**src/rtl/multi_combiner.sv**
```systemverilog
// multi_combiner: N independent per-channel FIFOs whose heads are joined into one
// N*WIDTH-bit word and presented through a single registered output stage.
module multi_combiner #(
    parameter int    N     = 2,
    parameter int    WIDTH = 4,
    parameter int    DEPTH = 2,
    parameter string BURST = "yes"
) (
    input  logic                         iCLK,
    input  logic                         iRST,
    input  logic [N-1:0]                 iValid_AM,
    output logic [N-1:0]                 oReady_AM,
    input  logic [N*WIDTH-1:0]           iData_AM,
    output logic                         oValid_BM,
    input  logic                         iReady_BM,
    output logic [N*WIDTH-1:0]           oData_BM,
    output logic [N*$clog2(DEPTH+1)-1:0] oLevel_AM
);

    localparam int PtrW      = $clog2(DEPTH);
    localparam int LvlW      = $clog2(DEPTH + 1);
    localparam bit BurstMode = (BURST == "yes");

    logic [N-1:0]       full;
    logic [N-1:0]       notEmpty;
    logic [N-1:0]       push;
    logic [N*WIDTH-1:0] heads;
    logic               fire;

    // Ready depends only on occupancy and reset, never on valid or downstream ready.
    assign oReady_AM = {N{iRST}} & ~full;
    assign push      = iValid_AM & oReady_AM;

    // In non-burst mode the stage only reloads once it has been emptied, halving throughput.
    assign fire = (&notEmpty) && (!oValid_BM || (BurstMode && iReady_BM));

    for (genvar g = 0; g < N; g++) begin : gChan
        logic [WIDTH-1:0] mem [DEPTH];
        logic [PtrW-1:0]  rdPtr;
        logic [PtrW-1:0]  wrPtr;
        logic [LvlW-1:0]  level;

        assign full[g]                    = (level == LvlW'(DEPTH));
        assign notEmpty[g]                = (level != '0);
        assign heads[g*WIDTH +: WIDTH]    = mem[rdPtr];
        assign oLevel_AM[g*LvlW +: LvlW]  = level;

        always_ff @(posedge iCLK or negedge iRST) begin
            if (!iRST) begin
                rdPtr <= '0;
                wrPtr <= '0;
                level <= '0;
            end else begin
                if (push[g]) wrPtr <= wrPtr + PtrW'(1);
                if (fire)    rdPtr <= rdPtr + PtrW'(1);
                level <= level + LvlW'(push[g]) - LvlW'(fire);
            end
        end

        // NOTE: storage is deliberately not reset; the occupancy counter alone marks valid entries.
        always_ff @(posedge iCLK) begin
            if (push[g]) mem[wrPtr] <= iData_AM[g*WIDTH +: WIDTH];
        end
    end

    always_ff @(posedge iCLK or negedge iRST) begin
        if (!iRST) begin
            oValid_BM <= 1'b0;
            oData_BM  <= '0;
        end else if (fire) begin
            oValid_BM <= 1'b1;
            oData_BM  <= heads;
        end else if (iReady_BM) begin
            oValid_BM <= 1'b0;
        end
    end

endmodule

```
**config.mk**
```make
export PLATFORM = ihp-sg13g2
export DESIGN_NAME = multi_combiner
export DESIGN_NICKNAME = d
export VERILOG_FILES = /design/src/rtl/multi_combiner.sv
export SDC_FILE = /design/constraint.sdc
export NUM_CORES = 1
export LEC_CHECK = 0
export BUFFER_PORTS_ARGS = -buffer_cell sg13g2_buf_2
export CAP_MARGIN = 20
export CORE_AREA = 25 25 108 111
export CTS_CLUSTER_DIAMETER = 120
export DETAILED_ROUTE_END_ITERATION = 10
export DIE_AREA = 0 0 133 136
export MAX_ROUTING_LAYER = Metal4
export PLACE_DENSITY = 0.71
export SETUP_SLACK_MARGIN = 0.4
export SLEW_MARGIN = 20
export SYNTH_ARGS = -nofsm -noshare
export SYNTH_HDL_FRONTEND = slang
export SYNTH_SLANG_ARGS = --single-unit
```
**constraint.sdc**
```tcl
create_clock -name iCLK -period 2 [get_ports iCLK]
set_clock_uncertainty 0.2 [all_clocks]
set_input_delay 0.1 -clock iCLK [delete_from_list [all_inputs] [get_ports iCLK]]
set_output_delay 0.1 -clock iCLK [all_outputs]
set_load 0.05 [all_outputs]
```
**ihp-sg13g2_excerpts/config.mk**
```make
# Some lines of ihp-sg13g2/config.mk
# A value set with ?= is a default, which the design's own settings replace.
export DONT_USE_CELLS += \
sg13g2_lgcp_1 \
sg13g2_sighold \
sg13g2_slgcp_1 \
sg13g2_dfrbp_2
export IO_PLACER_V ?= Metal2
export IO_PLACER_H ?= Metal3
export CORE_MARGIN ?= 17.5
export PLACE_DENSITY ?= 0.65
export MIN_ROUTING_LAYER    ?= Metal2
export MAX_ROUTING_LAYER    ?= Metal5
```
**ihp-sg13g2_excerpts/tech.lef**
```lef
# Some lines of ihp-sg13g2/lef/sg13g2_tech.lef
LAYER Metal1
  TYPE ROUTING ;
  DIRECTION HORIZONTAL ;
  PITCH 0.42 ;
  WIDTH 0.16 ;
END Metal1
LAYER Metal2
  TYPE ROUTING ;
  DIRECTION VERTICAL ;
  PITCH 0.48 ;
  WIDTH 0.20 ;
END Metal2
LAYER Metal3
  TYPE ROUTING ;
  DIRECTION HORIZONTAL ;
  PITCH 0.42 ;
  WIDTH 0.20 ;
END Metal3
LAYER Metal4
  TYPE ROUTING ;
  DIRECTION VERTICAL ;
  PITCH 0.48 ;
  WIDTH 0.20 ;
END Metal4
LAYER Metal5
  TYPE ROUTING ;
  DIRECTION HORIZONTAL ;
  PITCH 0.42 ;
  WIDTH 0.20 ;
END Metal5
# Some lines of ihp-sg13g2/lef/sg13g2_stdcell.lef
SITE CoreSite
  CLASS CORE ;
  SIZE 0.48 BY 3.78 ;
END CoreSite
```
**ihp-sg13g2_excerpts/setRC.tcl**
```tcl
# Some lines of ihp-sg13g2/setRC.tcl
# Resistance in kohm and capacitance in pF, per um of wire. Final timing uses extracted values instead.
set_layer_rc -layer Metal2 -resistance 2.53519E-03 -capacitance 1.69121E-04
set_layer_rc -layer Metal3 -resistance 1.54329E-03 -capacitance 1.82832E-04
set_layer_rc -layer Metal4 -resistance 6.31424E-04 -capacitance 1.66454E-04
set_layer_rc -layer Metal5 -resistance 6.84051E-04 -capacitance 8.57431E-05
set_wire_rc -signal -resistance 2.07259E-03 -capacitance 1.73072E-04
set_wire_rc -clock -resistance 2.48603E-03 -capacitance 1.44812E-04
```
**ihp-sg13g2_excerpts/cells.lib**
```liberty
/* Parts of the Liberty data used for synthesis and timing (excerpt, values as in the source). It
   holds, for a selection of cell families, the type with the most instances after synthesis of run
   1. It also covers part of the worst setup path after layout of run 1. Delay tables are given for
   some arcs of that path, cut to the rows and columns near its slews and loads. Where several
   tables fit an arc's edges, the slowest sets its delay; tables that set no delay on this path are
   left out. Other cells, attributes and tables are omitted. */
/* ihp-sg13g2/lib/sg13g2_stdcell_typ_1p20V_25C.lib */
library (sg13g2_stdcell_typ_1p20V_25C) {
  delay_model : table_lookup;
  capacitive_load_unit (1,pf);
  leakage_power_unit : "1pW";
  time_unit : "1ns";
  voltage_unit : "1V";
  input_threshold_pct_fall : 50;
  input_threshold_pct_rise : 50;
  nom_temperature : 25;
  nom_voltage : 1.2;
  output_threshold_pct_fall : 50;
  output_threshold_pct_rise : 50;
  slew_lower_threshold_pct_fall : 20;
  slew_lower_threshold_pct_rise : 20;
  slew_upper_threshold_pct_fall : 80;
  slew_upper_threshold_pct_rise : 80;
  operating_conditions (sg13g2_stdcell_typ_1p20V_25C) {
    process : 1;
    temperature : 25;
    voltage : 1.2;
  }
  lu_table_template (TIMING_DELAY_7x7ds1) {
    variable_1 : input_net_transition;
    variable_2 : total_output_net_capacitance;
  }
  cell (sg13g2_buf_2) {
    area : 9.072;
    pin (X) {
      direction : "output";
      function : "A";
      timing () {
        related_pin : "A";
        timing_sense : positive_unate;
        timing_type : combinational;
        cell_rise (TIMING_DELAY_7x7ds1) {
          index_1 ("0.0186, 0.0966");
          index_2 ("0.001, 0.0468");
          values ( \
            "0.0560683, 0.126202", \
            "0.0935084, 0.164723" \
          );
        }
      }
    }
    pin (A) {
      direction : "input";
      capacitance : 0.00261926;
      rise_capacitance : 0.002663;
      fall_capacitance : 0.00257552;
    }
  }
  cell (sg13g2_dfrbpq_1) {
    area : 48.9888;
    cell_leakage_power : 510.516;
    pin (Q) {
      direction : "output";
      function : "IQ";
    }
    pin (CLK) {
      direction : "input";
      capacitance : 0.00276968;
      rise_capacitance : 0.00296935;
      fall_capacitance : 0.00253673;
    }
    pin (D) {
      direction : "input";
      capacitance : 0.00141962;
      rise_capacitance : 0.00140953;
      fall_capacitance : 0.00142972;
    }
    pin (RESET_B) {
      direction : "input";
      capacitance : 0.00508666;
      rise_capacitance : 0.00509659;
      fall_capacitance : 0.00507838;
    }
    ff (IQ,IQN) {
      clear : "RESET_B'";
      clocked_on : "CLK";
      next_state : "D";
    }
  }
  cell (sg13g2_mux2_1) {
    area : 18.144;
    cell_leakage_power : 246.339;
    pin (X) {
      direction : "output";
      function : "(!S*A0)+(S*A1)";
      timing () {
        related_pin : "S";
        timing_sense : negative_unate;
        timing_type : combinational;
        when : "(A0 * !A1)";
        cell_fall (TIMING_DELAY_7x7ds1) {
          index_1 ("0.174, 0.3294");
          index_2 ("0.001, 0.0234, 0.039");
          values ( \
            "0.193266, 0.259153, 0.295551", \
            "0.223782, 0.289763, 0.326061" \
          );
        }
      }
    }
    pin (A0) {
      direction : "input";
      capacitance : 0.00278055;
      rise_capacitance : 0.00282301;
      fall_capacitance : 0.00273808;
    }
    pin (A1) {
      direction : "input";
      capacitance : 0.00288461;
      rise_capacitance : 0.0029269;
      fall_capacitance : 0.00284232;
    }
    pin (S) {
      direction : "input";
      capacitance : 0.00505031;
      rise_capacitance : 0.00509659;
      fall_capacitance : 0.00500403;
    }
  }
  cell (sg13g2_nand2_2) {
    area : 10.8864;
    pin (Y) {
      direction : "output";
      function : "!(A*B)";
      timing () {
        related_pin : "A";
        timing_sense : negative_unate;
        timing_type : combinational;
        cell_fall (TIMING_DELAY_7x7ds1) {
          index_1 ("0.0966, 0.174, 0.3294");
          index_2 ("0.001, 0.0468, 0.078");
          values ( \
            "0.0486642, 0.169885, 0.237191", \
            "0.0604594, 0.205843, 0.277278", \
            "0.0763355, 0.262417, 0.345925" \
          );
        }
      }
    }
    pin (A) {
      direction : "input";
      capacitance : 0.00559162;
      rise_capacitance : 0.00568422;
      fall_capacitance : 0.00549903;
    }
    pin (B) {
      direction : "input";
      capacitance : 0.00571313;
      rise_capacitance : 0.00595231;
      fall_capacitance : 0.00547395;
    }
  }
  cell (sg13g2_nor3_2) {
    area : 16.3296;
    pin (Y) {
      direction : "output";
      function : "!(A+B+C)";
      timing () {
        related_pin : "C";
        timing_sense : negative_unate;
        timing_type : combinational;
        cell_rise (TIMING_DELAY_7x7ds1) {
          index_1 ("0.0186, 0.0966, 0.174");
          index_2 ("0.001, 0.0468");
          values ( \
            "0.0462979, 0.253526", \
            "0.0695274, 0.282839", \
            "0.0837911, 0.313448" \
          );
        }
      }
    }
    pin (A) {
      direction : "input";
      capacitance : 0.00575969;
      rise_capacitance : 0.00569391;
      fall_capacitance : 0.00582547;
    }
    pin (B) {
      direction : "input";
      capacitance : 0.0057518;
      rise_capacitance : 0.00575015;
      fall_capacitance : 0.00575344;
    }
    pin (C) {
      direction : "input";
      capacitance : 0.00557185;
      rise_capacitance : 0.00574315;
      fall_capacitance : 0.00540054;
    }
  }
  cell (sg13g2_o21ai_1) {
    area : 9.072;
    cell_leakage_power : 126.64;
    pin (Y) {
      direction : "output";
      function : "!((A1+A2)*B1)";
    }
    pin (A1) {
      direction : "input";
      capacitance : 0.00337155;
      rise_capacitance : 0.00346418;
      fall_capacitance : 0.00327892;
    }
    pin (A2) {
      direction : "input";
      capacitance : 0.0033406;
      rise_capacitance : 0.00352754;
      fall_capacitance : 0.00315366;
    }
    pin (B1) {
      direction : "input";
      capacitance : 0.00320963;
      rise_capacitance : 0.00329962;
      fall_capacitance : 0.00311964;
    }
  }
  cell (sg13g2_xor2_1) {
    area : 14.5152;
    cell_leakage_power : 184.817;
    pin (X) {
      direction : "output";
      function : "(A^B)";
    }
    pin (A) {
      direction : "input";
      capacitance : 0.00574527;
      rise_capacitance : 0.00581365;
      fall_capacitance : 0.00567688;
    }
    pin (B) {
      direction : "input";
      capacitance : 0.00513561;
      rise_capacitance : 0.00521677;
      fall_capacitance : 0.00505445;
    }
  }
}
```
# The excerpt's cells in the synthesized netlist of run 1
[synth_cell_usage] lib_cell="dfrbpq_1" n=33 area_um2=1616.6
[synth_cell_usage] lib_cell="mux2_1" n=31 area_um2=562.5
[synth_cell_usage] lib_cell="o21ai_1" n=6 area_um2=54.4
[synth_cell_usage] lib_cell="xor2_1" n=4 area_um2=58.1
[synth_cell_usage] lib_cell="nand2_2" n=3 area_um2=32.7
[synth_cell_usage] lib_cell="nor3_2" n=2 area_um2=32.7
[synth_cell_usage] lib_cell="types not in the excerpt (14)" n=32 area_um2=319.3
[synth_cell_usage] lib_cell="total" n=111 area_um2=2676.2

# Worst setup path after layout of run 1, arc by arc
# Extracted parasitics: loads include the wires, and delays are computed at the effective capacitance, not at the whole load.
[layout_path_start] path_kind="input to register" input_arrival_ns=0.1000
[layout_path_arcs] lib_cell="dlygate4sd3_1" arc="A->X" edge_in_out="rise->rise" input_wire_delay_ns=0.0000 in_slew_ns=0.0001 load_cap_pF=0.0033 cell_delay_ns=0.3434 t_out_ns=0.4434
[layout_path_arcs] lib_cell="buf_2" arc="A->X" edge_in_out="rise->rise" input_wire_delay_ns=0.0000 in_slew_ns=0.0356 load_cap_pF=0.0411 cell_delay_ns=0.1249 t_out_ns=0.5683
[layout_path_arcs] lib_cell="buf_1" arc="A->X" edge_in_out="rise->rise" input_wire_delay_ns=0.0014 in_slew_ns=0.0928 load_cap_pF=0.0248 cell_delay_ns=0.1514 t_out_ns=0.7211
[layout_path_arcs] lib_cell="nand2_2" arc="A->Y" edge_in_out="rise->fall" input_wire_delay_ns=0.0002 in_slew_ns=0.1075 load_cap_pF=0.0298 cell_delay_ns=0.1285 t_out_ns=0.8499
[layout_path_arcs] lib_cell="nor3_2" arc="C->Y" edge_in_out="fall->rise" input_wire_delay_ns=0.0003 in_slew_ns=0.1105 load_cap_pF=0.0271 cell_delay_ns=0.1953 t_out_ns=1.0455
[layout_path_arcs] lib_cell="mux2_1" arc="S->X" edge_in_out="rise->fall" input_wire_delay_ns=0.0003 in_slew_ns=0.2043 load_cap_pF=0.0052 cell_delay_ns=0.2116 t_out_ns=1.2573
[layout_path_end] arrival_time_ns=1.2574 t_required_ns=1.9010 slack_ns=0.6436

==> impl_summary.md, run 1 <==
Clock network
After clock tree synthesis, the clock-pin slew on the worst setup and hold paths is ~0.04 ns. The H-tree generated during clock tree synthesis spans 3 levels. The number of post-CTS setup repair buffers is 0.

The clock tree from TritonCTS is built. The clock root buffer master is sg13g2_buf_4. TritonCTS created 9 clock buffers. Counting along the longest clock path gives a buffer depth of 2. The later pin in the worst-skew pair is clocked with a latency of 0.22 ns. The clock sink count is 33.

STA
Subtracting the final worst setup slack from the clock period gives 1.356 ns. The final number of max-transition violations is 0. For this run, the top clock speed supported by timing is 737.2 MHz. Setup slack closes at 0.6436 ns.

The final setup violation count is 0. The worst pin sits at a relative slew slack of 91.39%. Setup repair after global routing left no endpoint under its margin. The number of hold violations in the final report is 0. The final total negative setup slack is 0 ns. On the final layout, the worst hold slack is 0.1151 ns.

The share of the cycle needed by the critical path after routing is 67.82%. The slew at the pin with the worst max-slew slack is around 0.22 ns. The max-fanout violation count came to 0.

Floorplanning
The die span in x is 133 um. The core box area is 6866 sq um. The die is 136 um tall.

After floorplanning, the core was divided into 22 placement rows. The count of inserted tapcells is 0. The number of top-level pins is 28.

The die outline area is 18,090 sq um. The initial cell density of the core is 38.98%.

Cells and area
The ratio of cells with drive above 1 in the final layout is 26.63%. Compared with the post-synthesis result, the final layout area differs by 27.05%. The repair_antennas step left the layout with diodes totalling 0. The top cell types in the final layout, fill and taps aside, are sg13g2_dfrbpq_1 (33), sg13g2_mux2_1 (31), sg13g2_buf_2 (27). The commonest non-fill, non-tap cell in the layout is sg13g2_dfrbpq_1.

The layout filler cell count is 404. The final layout contains 192 nets.

Job
The max-cap violation count is 0.

Placed design
At the end of routability-driven placement, the weighted congestion stood at about 0.60. The HPWL reported at the end of detailed placement is 3.510 mm. At the placement stage, the worst setup path has a slack of 0.7065 ns. The number of port buffers is 27.

Detailed routing
After detailed routing, the average wire length per cell comes to between 20 and 25 um. The number of vias per cell after detailed routing is around 5.5. The number of nets still failing antenna checks after routing is 0. The total routed wirelength is 4.480 mm. In the routed design, unresolved DRC markers number 0. The initial DRC count is 40.

The number of detailed-route iterations in the first pass is 4. The final route contains 1,004 vias.

Global route
The number of antenna violations at the first check in global routing is 0. The global-route wire length before repair is 7.048 mm. The remaining global-route overflow is 0. Entering global routing, the biggest net connects 9 pins. Across every metal layer, demand over resource in global routing totals under 10%. The via count of the first global-routing pass is 1,087.

Worst setup path
The required arrival time at the worst endpoint is 1.90 ns. STA classifies the critical path startpoint as an input pin. The arrival time at the worst endpoint is 1.26 ns. By startpoint and endpoint, the worst setup path is classified as input pin to flop.

The maximum fanout along the worst path is 7. The capturing element type of the critical path is a flop.

Logic synthesis
The share of the Yosys chip area taken by registers is around three fifths. In this run the mean area of a mapped cell was 24.11 sq um. The count of synthesis-stage warnings from yosys is 1. The number of cells produced by synthesis is ~110. The count of cell types in the netlist is 20. Summed over its instances, the top area cell type makes up about three fifths of the synthesized netlist area.

Ranked by total cell area, the synthesized netlist is headed by sg13g2_dfrbpq_1 (60%), sg13g2_mux2_1 (21%), sg13g2_xor2_1 (2.2%), sg13g2_o21ai_1 (2.0%), sg13g2_nor2_2 (1.6%). The synthesized design contains 33 register bits. The most area-hungry cell type in the Yosys netlist is sg13g2_dfrbpq_1.

In this run the cell area of the synthesized design comes to 2676 sq um.

Worst hold path
The worst hold path belongs to the class flop to flop.

Outcome
The flow ran to the end, and the final reports show no timing, DRC or antenna violations.

Power and ir drop
The total power is approximately 2.6 mW. The static leakage power is 235.4 nW. VDD sags by at most just over 3 mV.

The total power density per cell area is slightly below 800 nW/um^2.
==> synth_stat cells, drive strengths merged <==
| library cell | n |
|---|---|
| a21oi | 2 |
| and2 | 2 |
| buf | 1 |
| dfrbpq | 33 |
| inv | 1 |
| mux2 | 32 |
| nand2 | 6 |
| nand3 | 4 |
| nand3b | 1 |
| nor2 | 8 |
| nor2b | 6 |
| nor3 | 2 |
| o21ai | 6 |
| or2 | 2 |
| tiehi | 1 |
| xor2 | 4 |
==> power by group <==
| part | switching [mW] | internal [mW] |
|---|---|---|
| clock | 0.159 | 0.175 |
| combinational | 0.416 | 0.408 |
| sequential | 0.147 | 1.34 |
==> path summary, 6_finish.rpt <==
check,start,endpoint,slack (ns),cells past startpoint
min in group asynchronous,iRST,gChan[0].level[1],0.27,2
worst max register to register,gChan[0].level[0],oData_BM[0],0.69,5
worst max-delay path,iRST,gChan[1].mem[0][2],0.64,6
worst min register to register,gChan[0].wrPtr,gChan[0].wrPtr,0.12,1
worst min-delay path,gChan[0].wrPtr,gChan[0].wrPtr,0.12,1
max in group asynchronous,iRST,oData_BM[6],0.84,4
==> layer usage <==
metal	wire [um]	up-vias	track usage (%)
Metal5	0	-	-
Metal3	1982	18	5.589
Metal2	2438	450	9.671
Metal1	-	536	-
Metal4	59	0	0
==> cells by family after synthesis <==
family,count (synthesis),share of synthesized area (%)
flops,33,60.41
mux,32,21.76
simple gates,31,11.59
compound gates,8,2.712
xor+xnor,4,2.169
buf+inv,2,1.085
other cells,1,0.2712
==> flip-flops by register name, summed over array words and instances, names as in the netlist <==
signal,count
gChan.level,4
gChan.mem,16
gChan.rdPtr,2
gChan.wrPtr,2
oData_BM,8
oValid_BM,1
==> final cells by class <==
class / count / area [sq um] / share of cell area [%]
Multi-Input combinational cell: 75 / 1023 / 30.10
Clock inverter: 7 / 38.10 / 1.121
Clock buffer: 9 / 130.6 / 3.842
Inverter: 1 / 5.443 / 0.1601
Tie cell: 16 / 116.1 / 3.415
Sequential cell: 33 / 1617 / 47.55
Timing Repair Buffer: 43 / 469.9 / 13.82
==> stage by stage <==
step	cell area (sq um)	std cells	utilization [%]
CTS	3400	184	49.52
global route	3400	184	49.52
finish	3400	184	49.52
floorplan	2785	126	-
global placement	3035	156	44.21
detailed placement	3035	156	44.21
==> timing repair <==
item,in CTS,in global routing
hold buffers,12,0
gates resized for setup,0,0
hold endpoints to repair,22,0
==> critical path, cell delays in order <==
cell and delay [ns]:
sg13g2_dlygate4sd3_1 0.34, sg13g2_buf_2 0.12, sg13g2_buf_1 0.15, sg13g2_nand2_2 0.13, sg13g2_nor3_2 0.20, sg13g2_mux2_1 0.21
Note: power is estimated with default switching activity, not from simulation.
==> run 2, diff against run 1 <==
Clock period 2 ns to 1.4 ns, I/O delays scaled along.
==> impl_summary.md, run 2 (same netlist as run 1, synthesis figures left out) <==
Detailed routing
For this block, wires on Metal2 add up to 2.932 mm. Dividing the detail-routed wire length by the instance count gives 24.98 um. The total routed wirelength is approximately 5.0 mm. The number of vias per cell after detailed routing is 5.375. The total number of vias is 1,075. Once detail routing completed, the nets flagged for antenna violations numbered 0. For this block, the initial DRC count from the detailed router was 40. The detailed router used layers up to and including Metal4. The routed length on Metal3 is 2.007 mm.

The number of detailed-route iterations in the first pass is 4. The residual DRC count is 0. The length of routed Metal4 wiring is 55 um.

Worst setup path
The slowest cell on the critical path is sg13g2_dfrbpq_2. In this run the critical register-to-register path is captured at oData_BM[7]. The required arrival time at the worst endpoint is 1.31 ns.

Walking the worst path, the cells encountered are nor2b_2, or2_1, nor2_2, buf_8, mux2_2. Counting cells, the worst reg-to-reg path comes to 5. In this run the worst path has a maximum fanout of 5.

STA puts the critical path data arrival time at 0.98 ns. STA classifies the critical path endpoint as a flop. For flop-to-flop paths, the worst setup slack is ~0.33 ns. In this design, the stage delay of the slowest critical-path cell is roughly 0.19 ns. The startpoint of the worst register-to-register path is oValid_BM. The type of element launching the critical path is a flop.

The startpoint-to-endpoint class of the critical path is flop to flop.

Floorplanning
The die span in x is 133 um. The total area inside the core boundary comes to 6866 sq um. The die outline area is about 18,000 sq um. During tapcell insertion the tool placed 0 well taps. The initial cell density of the core is 38.98%. The floorplan die height is 136 um. During I/O placement, the number of pins put on the boundary was 28. In this run the core area contains 22 standard-cell rows.

Power and ir drop
The analysis attributes to cell leakage a power of 231.0 nW. The peak supply drop is 4.553 mV. Overall power consumption after layout is estimated at 4.011 mW. Dividing total power by cell area gives a power density of 1089 nW/um^2.

Worst hold path
In this run the worst hold path is classified as input pin to flop. The worst hold path begins at iValid_AM[1]. For hold timing, the worst endpoint is gChan[1].level[1]. The worst hold path was traced through 4 stages.

Cells and area
The total area of sequential cells is approximately 1600 sq um. The multi-input combinational cells in the finished layout cover a total of 1047 sq um. Counting the fill cells in the layout gives 354. The number of nets in the final layout is between 200 and 250. The count of non-filler cells in the finished layout is 200. Leaving out fill and tap cells, the most frequent cells in the layout are sg13g2_mux2_1 (31), sg13g2_dfrbpq_1 (28), sg13g2_buf_2 (24).

The register name with the most flops is gChan.mem. Cells with a size suffix above 1 make up 33.00% of the layout. The design area is roughly 3700 sq um.

The diode insertion count for antenna repair is 0. The register with the most flip-flops in the layout has 16 of them. In the final layout, the registers with the most flip-flops are gChan.mem x16, oData_BM x8, gChan.level x4.

Leaving out fill and tap cells, the most frequent cell in the layout is sg13g2_mux2_1. The area growth from synthesis to layout is 37.56%.

Placed design
The HPWL reported at the end of detailed placement is ~3.6 mm. At the end of routability-driven placement, the weighted congestion stood at roughly 0.6. The number of port buffers is 27.

Counting tap cells, the placed design contains a total of 156 instances. The cell area reported after detailed placement is 3046 sq um.

Global route
Entering global routing, the biggest net connects 9 pins. The number of antenna violations at the first check in global routing is 0. The remaining global-route overflow is 0. In the global route stage, overall resource usage came out at roughly 5.6%. The global-route wire length before repair is 7.639 mm. The via count of the first global-routing pass was roughly 1,100.

STA
Setup repair after global routing could not meet its margin everywhere. The slew at the pin with the worst max-slew slack is 0.2357 ns. For this run, the top clock speed supported by timing is 938.3 MHz.

The final setup violation count is 0. Dividing the final minimum period by the clock period gives 76.13%. The max-fanout violation count came to 0. The final total negative setup slack is 0 ns. The number of hold violations in the final report is 4. The worst pin sits at a relative slew slack of 90.60%.

The final number of max-transition violations came to 0. On the final layout, the worst hold slack is -0.04087 ns. The smallest clock period supported by the final layout is computed as 1.066 ns.

Outcome
The flow ran to the end, but the final reports show violations. The checks that failed: hold timing.

Clock network
Counting the buffers created by CTS gives 9. The clock transition time at the flip-flop clock pins of the worst setup and hold paths is 0.04 ns. The largest buffer count on any clock path is 2. The H-tree depth is 3. The clock sink count is 33. Clock latency on the worst-skew pair, taken at its later pin, is about 0.22 ns. TritonCTS built the clock tree. The clock root buffer master is sg13g2_buf_4.

Job
The tool flagged a number of max-cap violations equal to 0.
==> run 2: changes by cell type in the layout (fill, tap and decap cells not counted), sizes merged <==
cell,delta
buf,+17
dlygate4sd3,-1
==> run 2: critical path: cells and delay by family (launching register included) <==
| kind | cells | cell delay [ns] |
|---|---|---|
| buffers and inverters | 1 | 0.11 |
| DFF | 1 | 0.19 |
| muxes | 1 | 0.17 |
| and+or+nand+nor | 3 | 0.29 |
==> run 2: final cells by class <==
type / instances / area share (%)
Multi-Input combinational cell: 75 / 28.44
Sequential cell: 33 / 44.16
Clock inverter: 7 / 1.035
Clock buffer: 9 / 3.549
Timing Repair Buffer: 59 / 19.52
Inverter: 1 / 0.1479
Tie cell: 16 / 3.154
==> run 2: how the worst max path moves through the flow <==
stage          startpoint     endpoint  slack [ns]  depth (start not counted)
3_5_place_dp    oValid_BM  oData_BM[3]        0.18                          5
6_report        oValid_BM  oData_BM[7]        0.33                          5
4_1_cts         oValid_BM  oData_BM[7]        0.33                          5
5_1_grt         oValid_BM  oData_BM[7]        0.29                          5
3_3_place_gp    oValid_BM  oData_BM[0]        0.22                          5
2_1_floorplan   oValid_BM  oData_BM[0]        0.28                          5
==> run 2: metrics by stage <==
stage	setup slack, ns	utilization [%]
floorplan	0.2750	-
global placement	0.2211	44.37
detailed placement	0.1754	44.37
CTS	0.3280	51.80
global route	0.2894	53.62
finish	0.3342	53.62
==> run 2: per-layer routing <==
metal   up-vias  GRT usage, %
Metal1      569             -
Metal2      492         11.33
Metal3       14         5.413
Metal4        0             0
Metal5        -             -
==> run 2: power breakdown <==
group / switching (mW) / total [mW] / internal, mW
clock: 0.234 / 0.485 / 0.250
sequential: 0.209 / 2.13 / 1.92
combinational: 0.649 / 1.39 / 0.742
==> run 2: what timing repair did <==
action                                  4_1_cts  5_1_grt
hold buffers                                  9        2
gates resized for setup                      10       11
pin swaps                                     4        8
setup buffers                                13        4
endpoints found under the setup margin       29       35
hold endpoints to repair                     24        7
==> run 3, diff against run 2 <==
Clock period 1.4 ns to 1 ns, I/O delays scaled along.
==> impl_summary.md, run 3 (same netlist as run 1, synthesis figures left out) <==
Clock network
TritonCTS built the clock tree. Clock-pin slew was measured on the worst setup and hold paths at 0.04 ns. The H-tree depth is 3.

Counting the buffers created by CTS gives 9. The tree is rooted in a sg13g2_buf_4. The largest buffer count on any clock path is 2. The clock net in this run drives a total of 33 sinks. The clock latency reported for the late side of the worst-skew pair is 0.22 ns.

STA
Setup violations remaining at the end of the flow were counted as 23. The share of the cycle needed by the critical path after routing is 108.2%. Setup repair after global routing could not meet its margin everywhere.

The number of hold violations in the final report is 18. The final number of max-transition violations is 0. The clock period minus worst slack is 1.082 ns.

The max-fanout violation count is 0. The worst setup slack after layout is -0.08151 ns. The relative slew slack is 92.01%.

The highest achievable clock rate is roughly 920 MHz. In the final timing run, aggregate negative setup slack is -1.012 ns. The final-layout worst hold slack is -0.1712 ns. The slew at the pin with the worst max-slew slack is about 0.2 ns.

Placed design
The final weighted congestion in routability-driven placement is 0.6061. The number of placed instances, taps included, is approximately 180. The number of port buffers is 27. Detailed placement finished with a half-perimeter wire length of 3.533 mm.

Power and ir drop
The power share of the clock group is between 10% and 20%. Internal power comes to about 4.6 mW. Registers are responsible for between 40% and 50% of the overall power. Per report_power, the combinational group accounts for 40.9% of the total.

The total power is between 6 and 7 mW. Summed over all nets, the switching power comes to 1.662 mW. The peak supply drop is 11.34 mV. The fraction of power spent switching nets is 26.44%. Power spread over the standard cell area amounts to between 1500 and 2000 nW/um^2.

In this run the static leakage power is approximately 220 nW.

Worst setup path
The worst setup path is launched from a flop. The largest single stage delay on the critical path is between 0.15 and 0.2 ns. The arrival time at the worst endpoint is 0.98 ns. The required arrival time at the worst endpoint is around 0.90 ns. The worst setup path is captured at a flop. The slowest cell on the critical path is sg13g2_dfrbpq_2.

The critical path is of the flop to flop type. The cell family contributing the most delay on the critical path is simple AND/OR/NAND/NOR gates. The number of buffers and inverters on the critical path is 1. The critical path goes through nor2b_2, or2_1, nor2_2, buf_2, mux2_1.

In this run the worst path has a maximum fanout of 4.

Global route
After global routing the overflow that remains totals 0. The maximum number of pins on one net before global-route repair is 9. The global-route wire length before repair is 7.516 mm. The via count of the first global-routing pass came to between 1,000 and 1,500. For this run, the total global-route usage over all layers was measured as 5.358%.

The number of antenna violations at the first check in global routing was 0.

Outcome
The final reports fail on hold timing, setup timing. The flow ran to the end, but the final reports show violations.

Detailed routing
Once detail routing completed, the nets flagged for antenna violations numbered 0. Dividing the detail-routed wire length by the instance count gives between 20 and 25 um. The total routed wirelength is 5.167 mm. For this run, the detailed router's first-pass iteration total came to 4. The initial DRC count is 41. In the routed layout, each cell is associated on average with a via count of 4.949. The total number of vias is 1,064. In the routed design, unresolved DRC markers number 0.

Cells and area
Leaving out fill and tap cells, the most frequent cell in the layout is sg13g2_mux2_1. The number of nets in the final layout is roughly 220. In the layout the commonest cells are sg13g2_mux2_1 (31), sg13g2_buf_1 (28), sg13g2_buf_2 (24).

In the final layout, the share of cells above drive strength 1 is 40.00%. The flip-flop count of the largest register after layout is 16. Counting flops per register, the top entry is gChan.mem. The largest registers in the layout are gChan.mem x16, oData_BM x8, gChan.level x4.

Relative to the synthesized area, the layout overhead comes to 49.49%. The diode insertion count for antenna repair is 0. The finished layout holds 215 standard cells, fillers aside.

Floorplanning
The count of inserted tapcells is 0. The site row count is 22. The die covers approximately 18,000 sq um. The number of top-level pins is 28.

The initial cell density of the core is 38.98%. The floorplan die height is 136 um. The core box area is 6866 sq um. The die span in x is 133 um.

Job
The max-cap violation count is 0.

Worst hold path
The worst hold path belongs to the class input pin to flop.
-- run 3: power groups by stage --
stage	sequential [mW]	combinational (mW)	clock, mW
floorplan	3.31	0.929	0
CTS	3.03	2.46	0.684
finish	3.04	2.57	0.680
global route	3.09	2.73	0.746
detailed placement	2.99	1.77	0
global placement	2.97	1.74	0
-- run 3: what timing repair did --
| action | in CTS | in global routing |
|---|---|---|
| resized for setup | 59 | 6 |
| pin swaps | 4 | 4 |
| setup endpoints to repair | 60 | 48 |
| endpoints found under the hold margin | 20 | 18 |
| setup buffers | 20 | 4 |
-- run 3: through the flow --
step           util (%)  instance area [sq um]  setup slack, ns
6_report          58.27                   4001         -0.08151
5_1_grt           58.27                   4001          -0.1423
3_3_place_gp      46.59                   3199         -0.03545
4_1_cts           57.03                   3915         -0.06167
3_5_place_dp      46.59                   3199         -0.06397
2_1_floorplan         -                   2807          -0.1250
-- run 3: final cells by class --
class	count	area (sq um)
Timing Repair Buffer	74	1027
Clock inverter	7	38.10
Tie cell	16	116.1
Multi-Input combinational cell	75	1043
Fill cell	345	2865
Clock buffer	9	130.6
Sequential cell	33	1640
Inverter	1	5.443
-- run 3: routing by layer --
layer	vias to the layer above	track usage, %	wire [um]
Metal3	10	5.060	1815
Metal1	601	-	-
Metal2	453	11.12	3309
Metal5	-	-	0
Metal4	0	0	42
-- run 3: worst paths after layout --
kind	startpoint	end	slack [ns]	cells past startpoint
max in group asynchronous	iRST	oData_BM[3]	0.41	3
worst max-delay path	oValid_BM	oData_BM[6]	-0.08	5
worst min-delay path	iData_AM[7]	gChan[1].mem[0][3]	-0.17	2
worst max register to register	oValid_BM	oData_BM[6]	-0.08	5
min in group asynchronous	iRST	gChan[0].wrPtr	0.01	2
worst min register to register	gChan[1].mem[0][2]	gChan[1].mem[0][2]	0.12	1
